**src/rtl/nandy_pkg.sv**
```systemverilog
// Shared definitions for the nandy fetch/sequence front end.
// Holds the sequencer state encoding and the instruction-format constants.
package nandy_pkg;

    typedef enum logic [1:0] {
        SEQ_FETCH = 2'b00,
        SEQ_EXEC0 = 2'b01,
        SEQ_EXEC1 = 2'b10
    } seq_state_t;

    // Opcode bit that marks an instruction needing a second execute cycle.
    localparam int TWO_CYCLE_BIT = 7;

    function automatic logic is_two_cycle(input logic [7:0] op);
        return op[TWO_CYCLE_BIT];
    endfunction

endpackage

```
**src/rtl/fetch_sequencer_pc_reg.sv**
```systemverilog
// pc_reg: program counter register with async active-low reset to RESET_PC.
// Ports: clk, nrst, inc (pc+1), load (pc<-load_val, wins over inc), pc out.
module pc_reg #(
    parameter int                ADDR_W   = 16,
    parameter logic [ADDR_W-1:0] RESET_PC = '0
) (
    input  logic              clk,
    input  logic              nrst,
    input  logic              inc,
    input  logic              load,
    input  logic [ADDR_W-1:0] load_val,
    output logic [ADDR_W-1:0] pc
);

    // Increment wraps naturally modulo 2^ADDR_W.
    always_ff @(posedge clk or negedge nrst) begin
        if (!nrst) begin
            pc <= RESET_PC;
        end else if (load) begin
            pc <= load_val;
        end else if (inc) begin
            pc <= pc + ADDR_W'(1);
        end
    end

endmodule

```
**src/rtl/fetch_sequencer.sv**
```systemverilog
// fetch_sequencer: fetches one instruction byte per slot over req/ack, holds it
// in the instruction register and sequences the one/two-cycle execute phase.
// Ports: clk/nrst; imem_req/addr/ack/data fetch bus; stall; J/jump_addr and
// WC/carry_in from the decoder/ALU; inst, cycle, ncycle, ex, carry, pc out.
module fetch_sequencer
    import nandy_pkg::*;
#(
    parameter int                ADDR_W   = 16,
    parameter logic [ADDR_W-1:0] RESET_PC = '0
) (
    input  logic              clk,
    input  logic              nrst,
    output logic              imem_req,
    output logic [ADDR_W-1:0] imem_addr,
    input  logic              imem_ack,
    input  logic [7:0]        imem_data,
    input  logic              stall,
    input  logic              J,
    input  logic [ADDR_W-1:0] jump_addr,
    input  logic              WC,
    input  logic              carry_in,
    output logic [7:0]        inst,
    output logic              cycle,
    output logic              ncycle,
    output logic              ex,
    output logic              carry,
    output logic [ADDR_W-1:0] pc
);

    seq_state_t state;

    logic in_fetch;
    logic in_exec0;
    logic in_exec1;
    logic accept;
    logic advance;
    logic jump_take;

    assign in_fetch  = (state == SEQ_FETCH);
    assign in_exec0  = (state == SEQ_EXEC0);
    assign in_exec1  = (state == SEQ_EXEC1);

    // Ack only counts while a fetch is outstanding.
    assign accept    = in_fetch && imem_ack;

    // An execute cycle completes only when not stalled.
    assign advance   = (in_exec0 || in_exec1) && !stall;

    // Jumps are only honoured in the second execute cycle.
    assign jump_take = in_exec1 && !stall && J;

    pc_reg #(
        .ADDR_W   (ADDR_W),
        .RESET_PC (RESET_PC)
    ) u_pc (
        .clk      (clk),
        .nrst     (nrst),
        .inc      (accept),
        .load     (jump_take),
        .load_val (jump_addr),
        .pc       (pc)
    );

    always_ff @(posedge clk or negedge nrst) begin
        if (!nrst) begin
            state <= SEQ_FETCH;
            inst  <= 8'h00;
            carry <= 1'b0;
        end else begin
            unique case (state)
                SEQ_FETCH: begin
                    if (imem_ack) begin
                        inst  <= imem_data;
                        state <= SEQ_EXEC0;
                    end
                end
                SEQ_EXEC0: begin
                    if (!stall) begin
                        state <= is_two_cycle(inst) ? SEQ_EXEC1
                                                    : SEQ_FETCH;
                    end
                end
                SEQ_EXEC1: begin
                    if (!stall) begin
                        state <= SEQ_FETCH;
                    end
                end
                default: state <= SEQ_FETCH;
            endcase

            if (advance && WC) begin
                carry <= carry_in;
            end
        end
    end

    // Phase outputs decode from the state register only, so they never
    // glitch on input changes. The request is gated by reset so nothing is
    // requested while the block is held in reset.
    assign imem_req  = in_fetch && nrst;
    assign imem_addr = pc;
    assign ex        = in_exec0 || in_exec1;
    assign cycle     = in_exec1;
    assign ncycle    = !in_exec1;

endmodule

```
**config.mk**
```make
export PLATFORM = ihp-sg13g2
export DESIGN_NAME = fetch_sequencer
export DESIGN_NICKNAME = d
export VERILOG_FILES = /design/src/rtl/nandy_pkg.sv /design/src/rtl/fetch_sequencer_pc_reg.sv /design/src/rtl/fetch_sequencer.sv
export SDC_FILE = /design/constraint.sdc
export NUM_CORES = 1
export LEC_CHECK = 0
export ABC_CLOCK_PERIOD_IN_PS = 1300
export BUFFER_PORTS_ARGS = -buffer_cell sg13g2_buf_2
export CAP_MARGIN = 20
export CELL_PAD_IN_SITES_DETAIL_PLACEMENT = 1
export CELL_PAD_IN_SITES_GLOBAL_PLACEMENT = 1
export CORE_MARGIN = 20
export CORE_UTILIZATION = 37
export DETAILED_ROUTE_END_ITERATION = 6
export HOLD_SLACK_MARGIN = 0.06
export PLACE_DENSITY = 0.87
export SLEW_MARGIN = 0
export SYNTH_ARGS = -nofsm -noshare
export SYNTH_HDL_FRONTEND = slang
export SYNTH_SLANG_ARGS = --single-unit
```
**constraint.sdc**
```tcl
create_clock -name clk -period 1.3 [get_ports clk]
set_input_delay 0.195 -clock clk [delete_from_list [all_inputs] [get_ports clk]]
set_output_delay 0.195 -clock clk [all_outputs]
set_load 0.03 [all_outputs]
```
**ihp-sg13g2_excerpts/config.mk**
```make
# From ihp-sg13g2/config.mk (excerpt)
# A value set with ?= is a default, which the design's own settings replace.
export DONT_USE_CELLS += \
sg13g2_lgcp_1 \
sg13g2_sighold \
sg13g2_slgcp_1 \
sg13g2_dfrbp_2
export IO_PLACER_V ?= Metal2
export IO_PLACER_H ?= Metal3
export MIN_ROUTING_LAYER    ?= Metal2
export MAX_ROUTING_LAYER    ?= Metal5
```
**ihp-sg13g2_excerpts/tech.lef**
```lef
# From ihp-sg13g2/lef/sg13g2_tech.lef (excerpt)
LAYER Metal1
  TYPE ROUTING ;
  DIRECTION HORIZONTAL ;
  PITCH 0.42 ;
  WIDTH 0.16 ;
END Metal1
LAYER Metal2
  TYPE ROUTING ;
  DIRECTION VERTICAL ;
  PITCH 0.48 ;
  WIDTH 0.20 ;
END Metal2
LAYER Metal3
  TYPE ROUTING ;
  DIRECTION HORIZONTAL ;
  PITCH 0.42 ;
  WIDTH 0.20 ;
END Metal3
LAYER Metal4
  TYPE ROUTING ;
  DIRECTION VERTICAL ;
  PITCH 0.48 ;
  WIDTH 0.20 ;
END Metal4
LAYER Metal5
  TYPE ROUTING ;
  DIRECTION HORIZONTAL ;
  PITCH 0.42 ;
  WIDTH 0.20 ;
END Metal5
# From ihp-sg13g2/lef/sg13g2_stdcell.lef (excerpt)
SITE CoreSite
  CLASS CORE ;
  SIZE 0.48 BY 3.78 ;
END CoreSite
```
**ihp-sg13g2_excerpts/setRC.tcl**
```tcl
# From ihp-sg13g2/setRC.tcl (excerpt)
# Resistance in kohm and capacitance in pF, per um of wire. Final timing uses extracted values instead.
set_layer_rc -layer Metal2 -resistance 2.53519E-03 -capacitance 1.69121E-04
set_layer_rc -layer Metal3 -resistance 1.54329E-03 -capacitance 1.82832E-04
set_layer_rc -layer Metal4 -resistance 6.31424E-04 -capacitance 1.66454E-04
set_layer_rc -layer Metal5 -resistance 6.84051E-04 -capacitance 8.57431E-05
set_wire_rc -signal -resistance 2.07259E-03 -capacitance 1.73072E-04
set_wire_rc -clock -resistance 2.48603E-03 -capacitance 1.44812E-04
```
**ihp-sg13g2_excerpts/cells.lib**
```liberty
/* Excerpt of the cell library that the flow read, with its values unchanged. Cells: for some kinds
   of gate, the type with the most instances after synthesis (run 1). Some cells of the worst setup
   path after layout (run 1) are included. Some of that path's arcs have their delay table, with
   only the index points near the path's slews and loads. Further tables are examples, with their
   first few index points only. Everything else is left out. */
/* ihp-sg13g2/lib/sg13g2_stdcell_typ_1p20V_25C.lib */
library (sg13g2_stdcell_typ_1p20V_25C) {
  delay_model : table_lookup;
  capacitive_load_unit (1,pf);
  leakage_power_unit : "1pW";
  time_unit : "1ns";
  voltage_unit : "1V";
  nom_temperature : 25;
  nom_voltage : 1.2;
  operating_conditions (sg13g2_stdcell_typ_1p20V_25C) {
    process : 1;
    temperature : 25;
    voltage : 1.2;
  }
  power_lut_template (POWER_7x7ds1) {
    variable_1 : input_transition_time;
    variable_2 : total_output_net_capacitance;
  }
  lu_table_template (TIMING_DELAY_7x7ds1) {
    variable_1 : input_net_transition;
    variable_2 : total_output_net_capacitance;
  }
  power_lut_template (passive_POWER_7x1ds1) {
    variable_1 : input_transition_time;
  }
  cell (sg13g2_and4_1) {
    area : 14.5152;
    pin (X) {
      direction : "output";
      function : "(A*B*C*D)";
      max_capacitance : 0.3;
      timing () {
        related_pin : "B";
        timing_sense : positive_unate;
        timing_type : combinational;
        cell_rise (TIMING_DELAY_7x7ds1) {
          index_1 ("0.0186, 0.0966, 0.174, 0.3294");
          index_2 ("0.001, 0.0234");
          values ( \
            "0.127583, 0.210797", \
            "0.157046, 0.240545", \
            "0.18056, 0.26552", \
            "0.217087, 0.304998" \
          );
        }
      }
    }
    pin (A) {
      direction : "input";
      capacitance : 0.00236977;
    }
    pin (B) {
      direction : "input";
      capacitance : 0.00249579;
    }
    pin (C) {
      direction : "input";
      capacitance : 0.00249119;
    }
    pin (D) {
      direction : "input";
      capacitance : 0.00249915;
    }
  }
  cell (sg13g2_buf_1) {
    area : 7.2576;
    cell_leakage_power : 110.317;
    pin (X) {
      direction : "output";
      function : "A";
      max_capacitance : 0.3;
    }
    pin (A) {
      direction : "input";
      capacitance : 0.00226339;
    }
  }
  cell (sg13g2_buf_2) {
    area : 9.072;
    pin (X) {
      direction : "output";
      function : "A";
      max_capacitance : 0.6;
      timing () {
        related_pin : "A";
        timing_sense : positive_unate;
        timing_type : combinational;
        cell_fall (TIMING_DELAY_7x7ds1) {
          index_1 ("0.0966, 0.174");
          index_2 ("0.001, 0.0468, 0.078");
          values ( \
            "0.0973287, 0.160149, 0.195372", \
            "0.121182, 0.185907, 0.221283" \
          );
        }
      }
    }
    pin (A) {
      direction : "input";
      capacitance : 0.00261926;
    }
  }
  cell (sg13g2_dfrbpq_1) {
    area : 48.9888;
    cell_leakage_power : 510.516;
    pin (Q) {
      direction : "output";
      function : "IQ";
      max_capacitance : 0.3;
      timing () {
        related_pin : "CLK";
        timing_sense : non_unate;
        timing_type : rising_edge;
        cell_rise (TIMING_DELAY_7x7ds1) {
          index_1 ("0.0186, 0.0966");
          index_2 ("0.0234, 0.039");
          values ( \
            "0.221556, 0.264872", \
            "0.259702, 0.303134" \
          );
        }
      }
    }
    pin (CLK) {
      direction : "input";
      capacitance : 0.00276968;
      internal_power () {
        rise_power (passive_POWER_7x1ds1) {
          index_1 ("0.0186, 0.0966, 0.174");
          values ( \
            "0.0110468, 0.0106605, 0.0106869" \
          );
        }
      }
    }
    pin (D) {
      direction : "input";
      capacitance : 0.00141962;
    }
    pin (RESET_B) {
      direction : "input";
      capacitance : 0.00508666;
    }
    ff (IQ,IQN) {
      clear : "RESET_B'";
      clocked_on : "CLK";
      next_state : "D";
    }
  }
  cell (sg13g2_mux2_1) {
    area : 18.144;
    cell_leakage_power : 246.339;
    pin (X) {
      direction : "output";
      function : "(!S*A0)+(S*A1)";
      max_capacitance : 0.3;
    }
    pin (A0) {
      direction : "input";
      capacitance : 0.00278055;
    }
    pin (A1) {
      direction : "input";
      capacitance : 0.00288461;
    }
    pin (S) {
      direction : "input";
      capacitance : 0.00505031;
    }
  }
  cell (sg13g2_nand2_1) {
    area : 7.2576;
    cell_leakage_power : 81.2456;
    pin (Y) {
      direction : "output";
      function : "!(A*B)";
      max_capacitance : 0.3;
      internal_power () {
        related_pin : "B";
        rise_power (POWER_7x7ds1) {
          index_1 ("0.0186, 0.0966, 0.174");
          index_2 ("0.001, 0.0234, 0.039");
          values ( \
            "0.00191815, 0.00206323, 0.00203896", \
            "0.00176814, 0.00192937, 0.00193448", \
            "0.00188254, 0.00186873, 0.00190522" \
          );
        }
      }
    }
    pin (A) {
      direction : "input";
      capacitance : 0.00288593;
    }
    pin (B) {
      direction : "input";
      capacitance : 0.00297812;
    }
  }
  cell (sg13g2_nand3_1) {
    area : 9.072;
    pin (Y) {
      direction : "output";
      function : "!(A*B*C)";
      max_capacitance : 0.3;
      timing () {
        related_pin : "B";
        timing_sense : negative_unate;
        timing_type : combinational;
        cell_rise (TIMING_DELAY_7x7ds1) {
          index_1 ("0.0186, 0.0966");
          index_2 ("0.001, 0.0234");
          values ( \
            "0.0295372, 0.0930953", \
            "0.057047, 0.136423" \
          );
        }
      }
    }
    pin (A) {
      direction : "input";
      capacitance : 0.00287977;
    }
    pin (B) {
      direction : "input";
      capacitance : 0.00300949;
    }
    pin (C) {
      direction : "input";
      capacitance : 0.00297917;
    }
  }
  cell (sg13g2_nand4_1) {
    area : 10.8864;
    pin (Y) {
      direction : "output";
      function : "!(A*B*C*D)";
      max_capacitance : 0.3;
      timing () {
        related_pin : "D";
        timing_sense : negative_unate;
        timing_type : combinational;
        cell_fall (TIMING_DELAY_7x7ds1) {
          index_1 ("0.0186, 0.0966");
          index_2 ("0.001, 0.0234, 0.039");
          values ( \
            "0.0829563, 0.26089, 0.383439", \
            "0.108794, 0.289985, 0.412895" \
          );
        }
      }
    }
    pin (A) {
      direction : "input";
      capacitance : 0.00287103;
    }
    pin (B) {
      direction : "input";
      capacitance : 0.00301034;
    }
    pin (C) {
      direction : "input";
      capacitance : 0.00302907;
    }
    pin (D) {
      direction : "input";
      capacitance : 0.00299934;
    }
  }
  cell (sg13g2_o21ai_1) {
    area : 9.072;
    cell_leakage_power : 126.64;
    pin (Y) {
      direction : "output";
      function : "!((A1+A2)*B1)";
      max_capacitance : 0.3;
    }
    pin (A1) {
      direction : "input";
      capacitance : 0.00337155;
    }
    pin (A2) {
      direction : "input";
      capacitance : 0.0033406;
    }
    pin (B1) {
      direction : "input";
      capacitance : 0.00320963;
    }
  }
  cell (sg13g2_or4_2) {
    area : 16.3296;
    pin (X) {
      direction : "output";
      function : "(A+B+C+D)";
      max_capacitance : 0.6;
      timing () {
        related_pin : "C";
        timing_sense : positive_unate;
        timing_type : combinational;
        cell_fall (TIMING_DELAY_7x7ds1) {
          index_1 ("0.0186, 0.0966");
          index_2 ("0.001, 0.0468, 0.078");
          values ( \
            "0.211683, 0.317055, 0.362439", \
            "0.237544, 0.34299, 0.38849" \
          );
        }
      }
    }
    pin (A) {
      direction : "input";
      capacitance : 0.00256792;
    }
    pin (B) {
      direction : "input";
      capacitance : 0.00249513;
    }
    pin (C) {
      direction : "input";
      capacitance : 0.0024635;
    }
    pin (D) {
      direction : "input";
      capacitance : 0.00237806;
    }
  }
}
```
======== Word level (Yosys, flattened, before mapping) ========
Index checks and enable logic that the tools add are counted.
cells by class
  $add $sub $neg .......................... 1
  equality and inequality tests ........... 5
  mux-type cells .......................... 7
  reductions and logical operators ........ 13
operator list
  operator                                                          number
  16-bit two-way mux                                                2
  16-bit by 1-bit adder with 16-bit output (second input constant)  1
  2-bit two-way mux                                                 4
  1-bit logical AND                                                 6
  2-bit inequality test (second input constant)                     3
  2-bit one-hot mux with 3 select lines                             1
  3-bit AND reduction                                               1
  2-bit by 1-bit == test with 1-bit output (second input constant)  1
  2-bit == test (second input constant)                             1
  1-bit zero test                                                   2
  2-bit zero test                                                   1
  2-bit AND reduction                                               1
  2-bit nonzero test                                                1
  1-bit logical OR                                                  1
word-level totals
  register bits after elaboration ......... 27
  bits of input ports ..................... 31
  output and inout bits ................... 45

======== Depth between registers and ports, before layout ========
Gate-level depths: netlist (run 1).
  depth after elaboration ................. 4
  depth in mapped cells ................... 6
  mapped depth without buffers ............ 4

======== Cells and area by module ========
A second synthesis (run 1) with hierarchy kept.
unflattened totals
  cell total of the unflattened synthesis .. 149
  area, all modules ....................... 2560.1 µm²
by module, submodules not included
  module           instances  cells an instance  area each (µm²)  sequential area each (µm²)
  pc_reg           1          95                 1580.3           783.8
  fetch_sequencer  1          54                 979.8            538.9

======== Worst setup path after synthesis (run 1) ========
OpenSTA, ideal clock, no wires.
  path type ............................... register to register
  start ................................... register u_pc.pc[1]
  end ..................................... register u_pc.pc[12]
  arrival time ............................ 1.070 ns
  required time ........................... 1.181 ns
  setup slack ............................. 0.111 ns
  stages on the path, launching flop included .. 6
  path through ............................ dfrbpq_1 > nand4_1 > or3_2 > buf_8 > or4_1 > nand3_1
on the way
  cells in the longest elaborated chain, start to end .. 3
ends and longest elaborated chain
  what                                      RTL line                      text
  from (decl)                               fetch_sequencer_pc_reg.sv:12  output logic [ADDR_W-1:0] pc
  from (signal assigned)                    fetch_sequencer_pc_reg.sv:20  pc <= load_val;
  from (signal assigned)                    fetch_sequencer_pc_reg.sv:22  pc <= pc + ADDR_W'(1);
  16-bit by 1-bit adder with 16-bit output  fetch_sequencer_pc_reg.sv:22
  16-bit two-way mux                        fetch_sequencer_pc_reg.sv:21  end else if (inc) begin
  16-bit two-way mux                        fetch_sequencer_pc_reg.sv:19  end else if (load) begin
No other way between the ends. The select of a mux whose other input is x is not followed.
A chain may end at the register's enable or synchronous reset.

======== Final worst setup path (run 1) ========
  start ................................... register u_pc.pc[7]
  end ..................................... register u_pc.pc[15]
The elaborated chain is that of the path after synthesis.

======== The excerpt's cells in the synthesized netlist (run 1) ========
cells by type
  cell type                      number  total area (µm²)
  dfrbpq_1                       27      1322.7
  nand2_1                        24      174.2
  buf_1                          18      130.6
  o21ai_1                        17      154.2
  nand3_1                        10      90.7
  mux2_1                         9       163.3
  nand4_1                        6       65.3
  buf_2                          2       18.1
  or4_2                          1       16.3
  and4_1                         1       14.5
  types not in the excerpt (17)  54      600.6
  all cells                      169     2750.6

======== Slew, load and delay along the final worst setup path (run 1) ========
Loads are pin plus wire capacitance. Wire resistance can move a delay away from a plain table lookup.
launch
  path type ............................... register to register
  launch clock arrival .................... 0.1962 ns
arcs
  cell type  arc     edge in and out  input wire delay (ns)  input slew (ns)  output load (pF)  cell delay (ns)  output arrival (ns)
  dfrbpq_1   CLK->Q  rise->rise       0.0000                 0.0494           0.0294            0.2530           0.4492
  and4_1     B->X    rise->rise       0.0004                 0.1250           0.0172            0.2262           0.6758
  nand4_1    D->Y    rise->fall       0.0002                 0.0930           0.0124            0.1996           0.8755
  buf_2      A->X    fall->fall       0.0001                 0.1722           0.0143            0.1393           1.0150
  or4_2      C->X    fall->fall       0.0001                 0.0388           0.0036            0.2244           1.2395
  nand3_1    B->Y    fall->rise       0.0000                 0.0529           0.0040            0.0510           1.2905
end of the path
  arrival time ............................ 1.2905 ns
  required time ........................... 1.3777 ns
  setup slack ............................. 0.0872 ns

==> results of run 1 <==
[per-layer routing]
metal,part of all wire (%),wire (um)
Metal5,0,0
Metal4,0.074,5
Metal3,44,2960
Metal2,56,3800
[cell usage in the layout (no fill, tap or decap), types with 2 or more instances in the layout]
cell      Yosys  routed
inv_1         8       9
nand3b_1      2       2
buf_4         2       5
o21ai_1      17      17
or3_2         3       3
buf_1        18      11
and2_1        5       5
a21oi_1       8       8
nor4_1        4       4
dfrbpq_1     27      27
xor2_1        5       5
or4_1         3       3
nand2_1      24      24
xnor2_1       6       6
mux2_1        9       9
nand3_1      10      10
buf_2         2      79
nand4_1       6       6
nor2_1        2       2
[metrics by stage]
| step | worst slack, ns | hold slack [ns] | utilization [%] | cell area, um2 |
|---|---|---|---|---|
| floorplan | 0.111 | 0.276 | - | 2750 |
| global placement | 0.145 | 0.304 | 47.0 | 3360 |
| detailed placement | 0.0680 | 0.312 | 47.0 | 3360 |
| CTS | 0.0533 | 0.148 | 48.1 | 3440 |
| global route | 0.00938 | 0.139 | 48.2 | 3450 |
| finish | 0.0872 | 0.154 | 48.2 | 3450 |
[critical path, cell delays in order (launching register included)]
cell	delay, ns
dfrbpq_1	0.25
and4_1	0.23
nand4_1	0.20
buf_2	0.14
or4_2	0.22
nand3_1	0.05
[logic make-up after synthesis]
kind of cell	Yosys count	synth area share [%]
XOR/XNOR	11	5.80
buffers and inverters	31	8.91
AND/OR/NAND/NOR	65	22.5
AO/OA/AOI/OAI	26	8.77
multiplexers	9	5.94
flip-flops	27	48.1
[path summary, 6_finish.rpt]
check | cells after the start | endpoint | slack (ns) | startpoint
worst max-delay path | 5 | u_pc.pc[15]$_DFFE_PN0P_ | 0.09 | u_pc.pc[7]$_DFFE_PN0P_
worst min-delay path | 3 | u_pc.pc[6]$_DFFE_PN0P_ | 0.15 | jump_addr[6]
worst max register to register | 5 | u_pc.pc[15]$_DFFE_PN0P_ | 0.09 | u_pc.pc[7]$_DFFE_PN0P_
worst min register to register | 1 | state[0]$_DFFE_PN0P_ | 0.32 | state[1]$_DFFE_PN0P_
max in group asynchronous | 3 | inst[2]$_DFFE_PN0P_ | 0.70 | nrst
min in group asynchronous | 1 | state[0]$_DFFE_PN0P_ | 0.23 | nrst
[where the power goes]
group / switching, mW / internal, mW
Clock: 0.171 / 0.145
Combinational: 1.07 / 0.659
Sequential: 0.259 / 1.64
[final cells by class]
cell class	instances	area, um2	area share [%]
clock inverter	1	5.44	0.158
multi-input combinational	111	1180	34.3
sequential	27	1320	38.4
timing repair buffer	91	820	23.8
inverter	8	43.5	1.26
clock buffer	5	72.6	2.11
[repair_timing]
action                                  4_1_cts  5_1_grt
endpoints found under the setup margin        0        1
setup buffers                                 0        1
endpoints found under the hold margin         0        0
==> results.toml, run 1 <==
[run_status]
status = "finished, final reports clean"

[cells_and_area]
nets = 275
fin_cells = 243
antennaDiodeCount = 0
fillers = 523
layout-drive-gt1-share_pct = 37.4
area_growth_pct = 25.3
largest_reg_flops = 16

[placed_design]
gp_routability_congestion = 0.542
place_hpwl_mm = 5.64
io_buffers = 75
dp.cells = 236

[yosys]
synth.area.top_cells = "dfrbpq_1 48%, nand2_1 6.3%, mux2_1 5.9%, o21ai_1 5.6%, buf_1 4.7%"
dominantRegCellSynth = "dfrbpq_1"
synth_top_area_share_pct = 48.1
ys_ff_latch = 27
yosysWarnings = 1
synth_common_cells = "27 x dfrbpq_1, 24 x nand2_1, 18 x buf_1, 17 x o21ai_1, 10 x nand3_1"
avgSynthCellArea_um2 = 16.3
synth.most_common_cell = "dfrbpq_1"
synth_top_area_cell = "dfrbpq_1"
synthCells = 169
syn-num-nets = 200
syn_area_mm2 = 0.00275
synth.distinct_cells = 27
yosysSeqAreaShare_pct = 48.1

[clock_tree]
htree_levels = 2
numCtsBuffers = 5
cts_resized = 0
clock-sinks = 27
clk_latency_ns = 0.20
cts_tree = "built"
clock_path_buffers = 2
root_buffer = "buf_4"
clkSlewWorstSetupHoldPaths_ns = 0.05
cts_hold_buf = 0

[power]
fin_total_pwr_mw = 3.94
power_leakage_nw = 224
vdd_drop_max_v = 0.00496
pwr_density_cell_mw_per_mm2 = 1140

[route]
route.vias.total = 1348
wl_mm = 6.76
drt_pass1_iterations = 4
wl_per_cell_um = 27.8
ant_nets = 0
vias_per_cell = 5.55
drt_iter0_drc = 60
drc = 0

[timing]
fin_skew_ns = 0.00355
setup_viol_count_final = 0
hold_viol = 0
layout_min_cycle_time_ns = 1.21
setup_tns_ns = 0
max_freq_ghz = 0.825
slew_headroom_pct = 90.7
slew_violations = 0
rsz0062_at_grt = "no"
drv_fanout = 0
fin_crit_sh_pct = 93.3
worstMarginPinSlew_ns = 0.234

[worst_setup_path]
crit_fanout = 6
start_kind = "flop"
worst_ep_required_time_ns = 1.38
endpoint_kind = "flop"
crit_arrival_ns = 1.29
worstSetupPathType = "reg -> reg"

[hold_path]
hp-class = "in -> reg"

[global_route]
grtUsagemetal2_pct = 15.8
grt_pass1_wl_mm = 10.4
grt_use_metal3_pct = 8.87
grt_most_used_layer = "Metal2"
grt_util_metal4_pct = 0
grtUsageTotal_pct = 5.94
grt_max_degree = 9
grt-ovfl-total = 0
grt_pass1_vias = 1500
antenna_found_initial = 0

[floorplan]
die_x_um = 126
ios = 76
dieArea_mm2 = 0.0159
fp.coreArea_mm2 = 0.00715
tapCellCount = 0
start_util_pct = 38.5
fp-row-count = 22
fp.dieH_um = 126

[run]
maxCapViolations = 0
(Power assumes the default switching activity.)
==> inputs of run 2 (changes only) <==
--- a/config.mk
+++ b/config.mk
@@ -12,6 +12,7 @@
 export CELL_PAD_IN_SITES_GLOBAL_PLACEMENT = 1
 export CORE_MARGIN = 20
 export CORE_UTILIZATION = 37
+export CTS_BUF_LIST = sg13g2_buf_8
 export DETAILED_ROUTE_END_ITERATION = 6
 export HOLD_SLACK_MARGIN = 0.06
 export PLACE_DENSITY = 0.87
==> run 2 against run 1 <==
  * Via count grew 0.15%
  * Clock power grew 54%
  * Wire length grew 0.18%
==> results.toml, run 2 (synthesized netlist as in run 1, its figures left out) <==
[power]
power_leakage_nw = 223
pwr_density_cell_mw_per_mm2 = 1180
vdd_drop_max_v = 0.00481

[timing]
worst_slack_ns = 0.0888
drv_fanout = 0
setup_viol_count_final = 0
fin_skew_ns = 0.00340
setup_tns_ns = 0
slew_violations = 0
layout_min_cycle_time_ns = 1.21
hold_viol = 0
fin_crit_sh_pct = 93.2
max_freq_ghz = 0.826
rsz0062_at_grt = "no"
worstMarginPinSlew_ns = 0.233
slew_headroom_pct = 90.7

[route]
wl_per_cell_um = 27.9
drt_pass1_iterations = 4
vias_per_cell = 5.56
wl_metal2_mm = 3.76
wl_metal4_um = 8
drt_iter0_drc = 80
metal3_length_mm = 3.00
wl_mm = 6.77
ant_nets = 0
route.vias.total = 1350
drc = 0

[run_status]
status = "finished, final reports clean"

[worst_setup_path]
worst_ep_required_time_ns = 1.33
worstSetupPathType = "reg -> reg"
start_kind = "flop"
crit_fanout = 6
endpoint_kind = "flop"
r2r_setup_slack_ns = 0.09
crit_arrival_ns = 1.24

[floorplan]
start_util_pct = 38.5
fp.dieH_um = 126
dieArea_mm2 = 0.0159
die_x_um = 126
tapCellCount = 0
ios = 76
fp.coreArea_mm2 = 0.00715
fp-row-count = 22

[clock_tree]
htree_levels = 2
cts_resized = 0
numCtsBuffers = 5
cts_tree = "built"
clock-sinks = 27
root_buffer = "buf_8"
clkSlewWorstSetupHoldPaths_ns = 0.03
cts_hold_buf = 0
clock_path_buffers = 2
cts_setup_buffers = 0
clk_latency_ns = 0.15

[cells_and_area]
multiInputGateArea_mm2 = 0.00118
largest_reg_flops = 16
final_common_cell = "buf_2"
seq_area_mm2 = 0.00132
layout-drive-gt1-share_pct = 37.4
antennaDiodeCount = 0
nets = 275
layout_common_cells = "79 x buf_2, 27 x dfrbpq_1, 24 x nand2_1"
area_growth_pct = 27.0
fillers = 516

[global_route]
antenna_found_initial = 0
grt_pass1_wl_mm = 10.4
grtUsageTotal_pct = 5.99
grt_max_degree = 9
grt-ovfl-total = 0
grt_pass1_vias = 1497

[run]
maxCapViolations = 0

[placed_design]
place_hpwl_mm = 5.64
pre_cts_slack_ns = 0.0680
io_buffers = 75
gp_routability_congestion = 0.542

[hold_path]
hp-class = "in -> reg"
run 2: metal layers:
metal	global-route usage, %	vias to the layer above	share of wire, %
Metal1	-	739	-
Metal2	15.7	607	56
Metal3	9.12	4	44
Metal4	0	0	0.12
Metal5	0	-	0
run 2: cell type report:
type | instances | share of cell area [%]
flip-flops and latches | 27 | 37.9
multi-input cells | 111 | 33.9
repair buffers | 91 | 23.5
clock buffers | 5 | 3.38
inverters | 8 | 1.25
clock inverters | 1 | 0.156
run 2: worst max-delay path, cell delays in order (launching register included):
cell	delay, ns
dfrbpq_1	0.24
and4_1	0.23
nand4_1	0.20
buf_2	0.14
or4_2	0.22
nand3_1	0.05
run 2: final timing paths:
check,from,endpoint,cells after the start
worst max-delay path,u_pc.pc[7]$_DFFE_PN0P_,u_pc.pc[15]$_DFFE_PN0P_,5
max in group asynchronous,nrst,inst[4]$_DFFE_PN0P_,3
worst min register to register,state[1]$_DFFE_PN0P_,state[0]$_DFFE_PN0P_,1
worst max register to register,u_pc.pc[7]$_DFFE_PN0P_,u_pc.pc[15]$_DFFE_PN0P_,5
worst min-delay path,jump_addr[6],u_pc.pc[6]$_DFFE_PN0P_,3
min in group asynchronous,nrst,state[0]$_DFFE_PN0P_,1
run 2: metrics by stage:
stage	total power [mW]	instances	utilization [%]	cell area, um2	hold WS, ns
after floorplan	3.04	169	-	2750	0.276
after global placement	3.63	236	47.0	3360	0.304
after detailed placement	3.68	236	47.0	3360	0.312
after CTS	4.17	242	48.8	3480	0.200
after global routing	4.35	243	48.9	3490	0.200
final	4.12	243	48.9	3490	0.207
run 2: power by group:
group	switching, mW	internal [mW]
combinational	1.07	0.659
sequential	0.260	1.65
clock	0.198	0.286
total	1.53	2.59
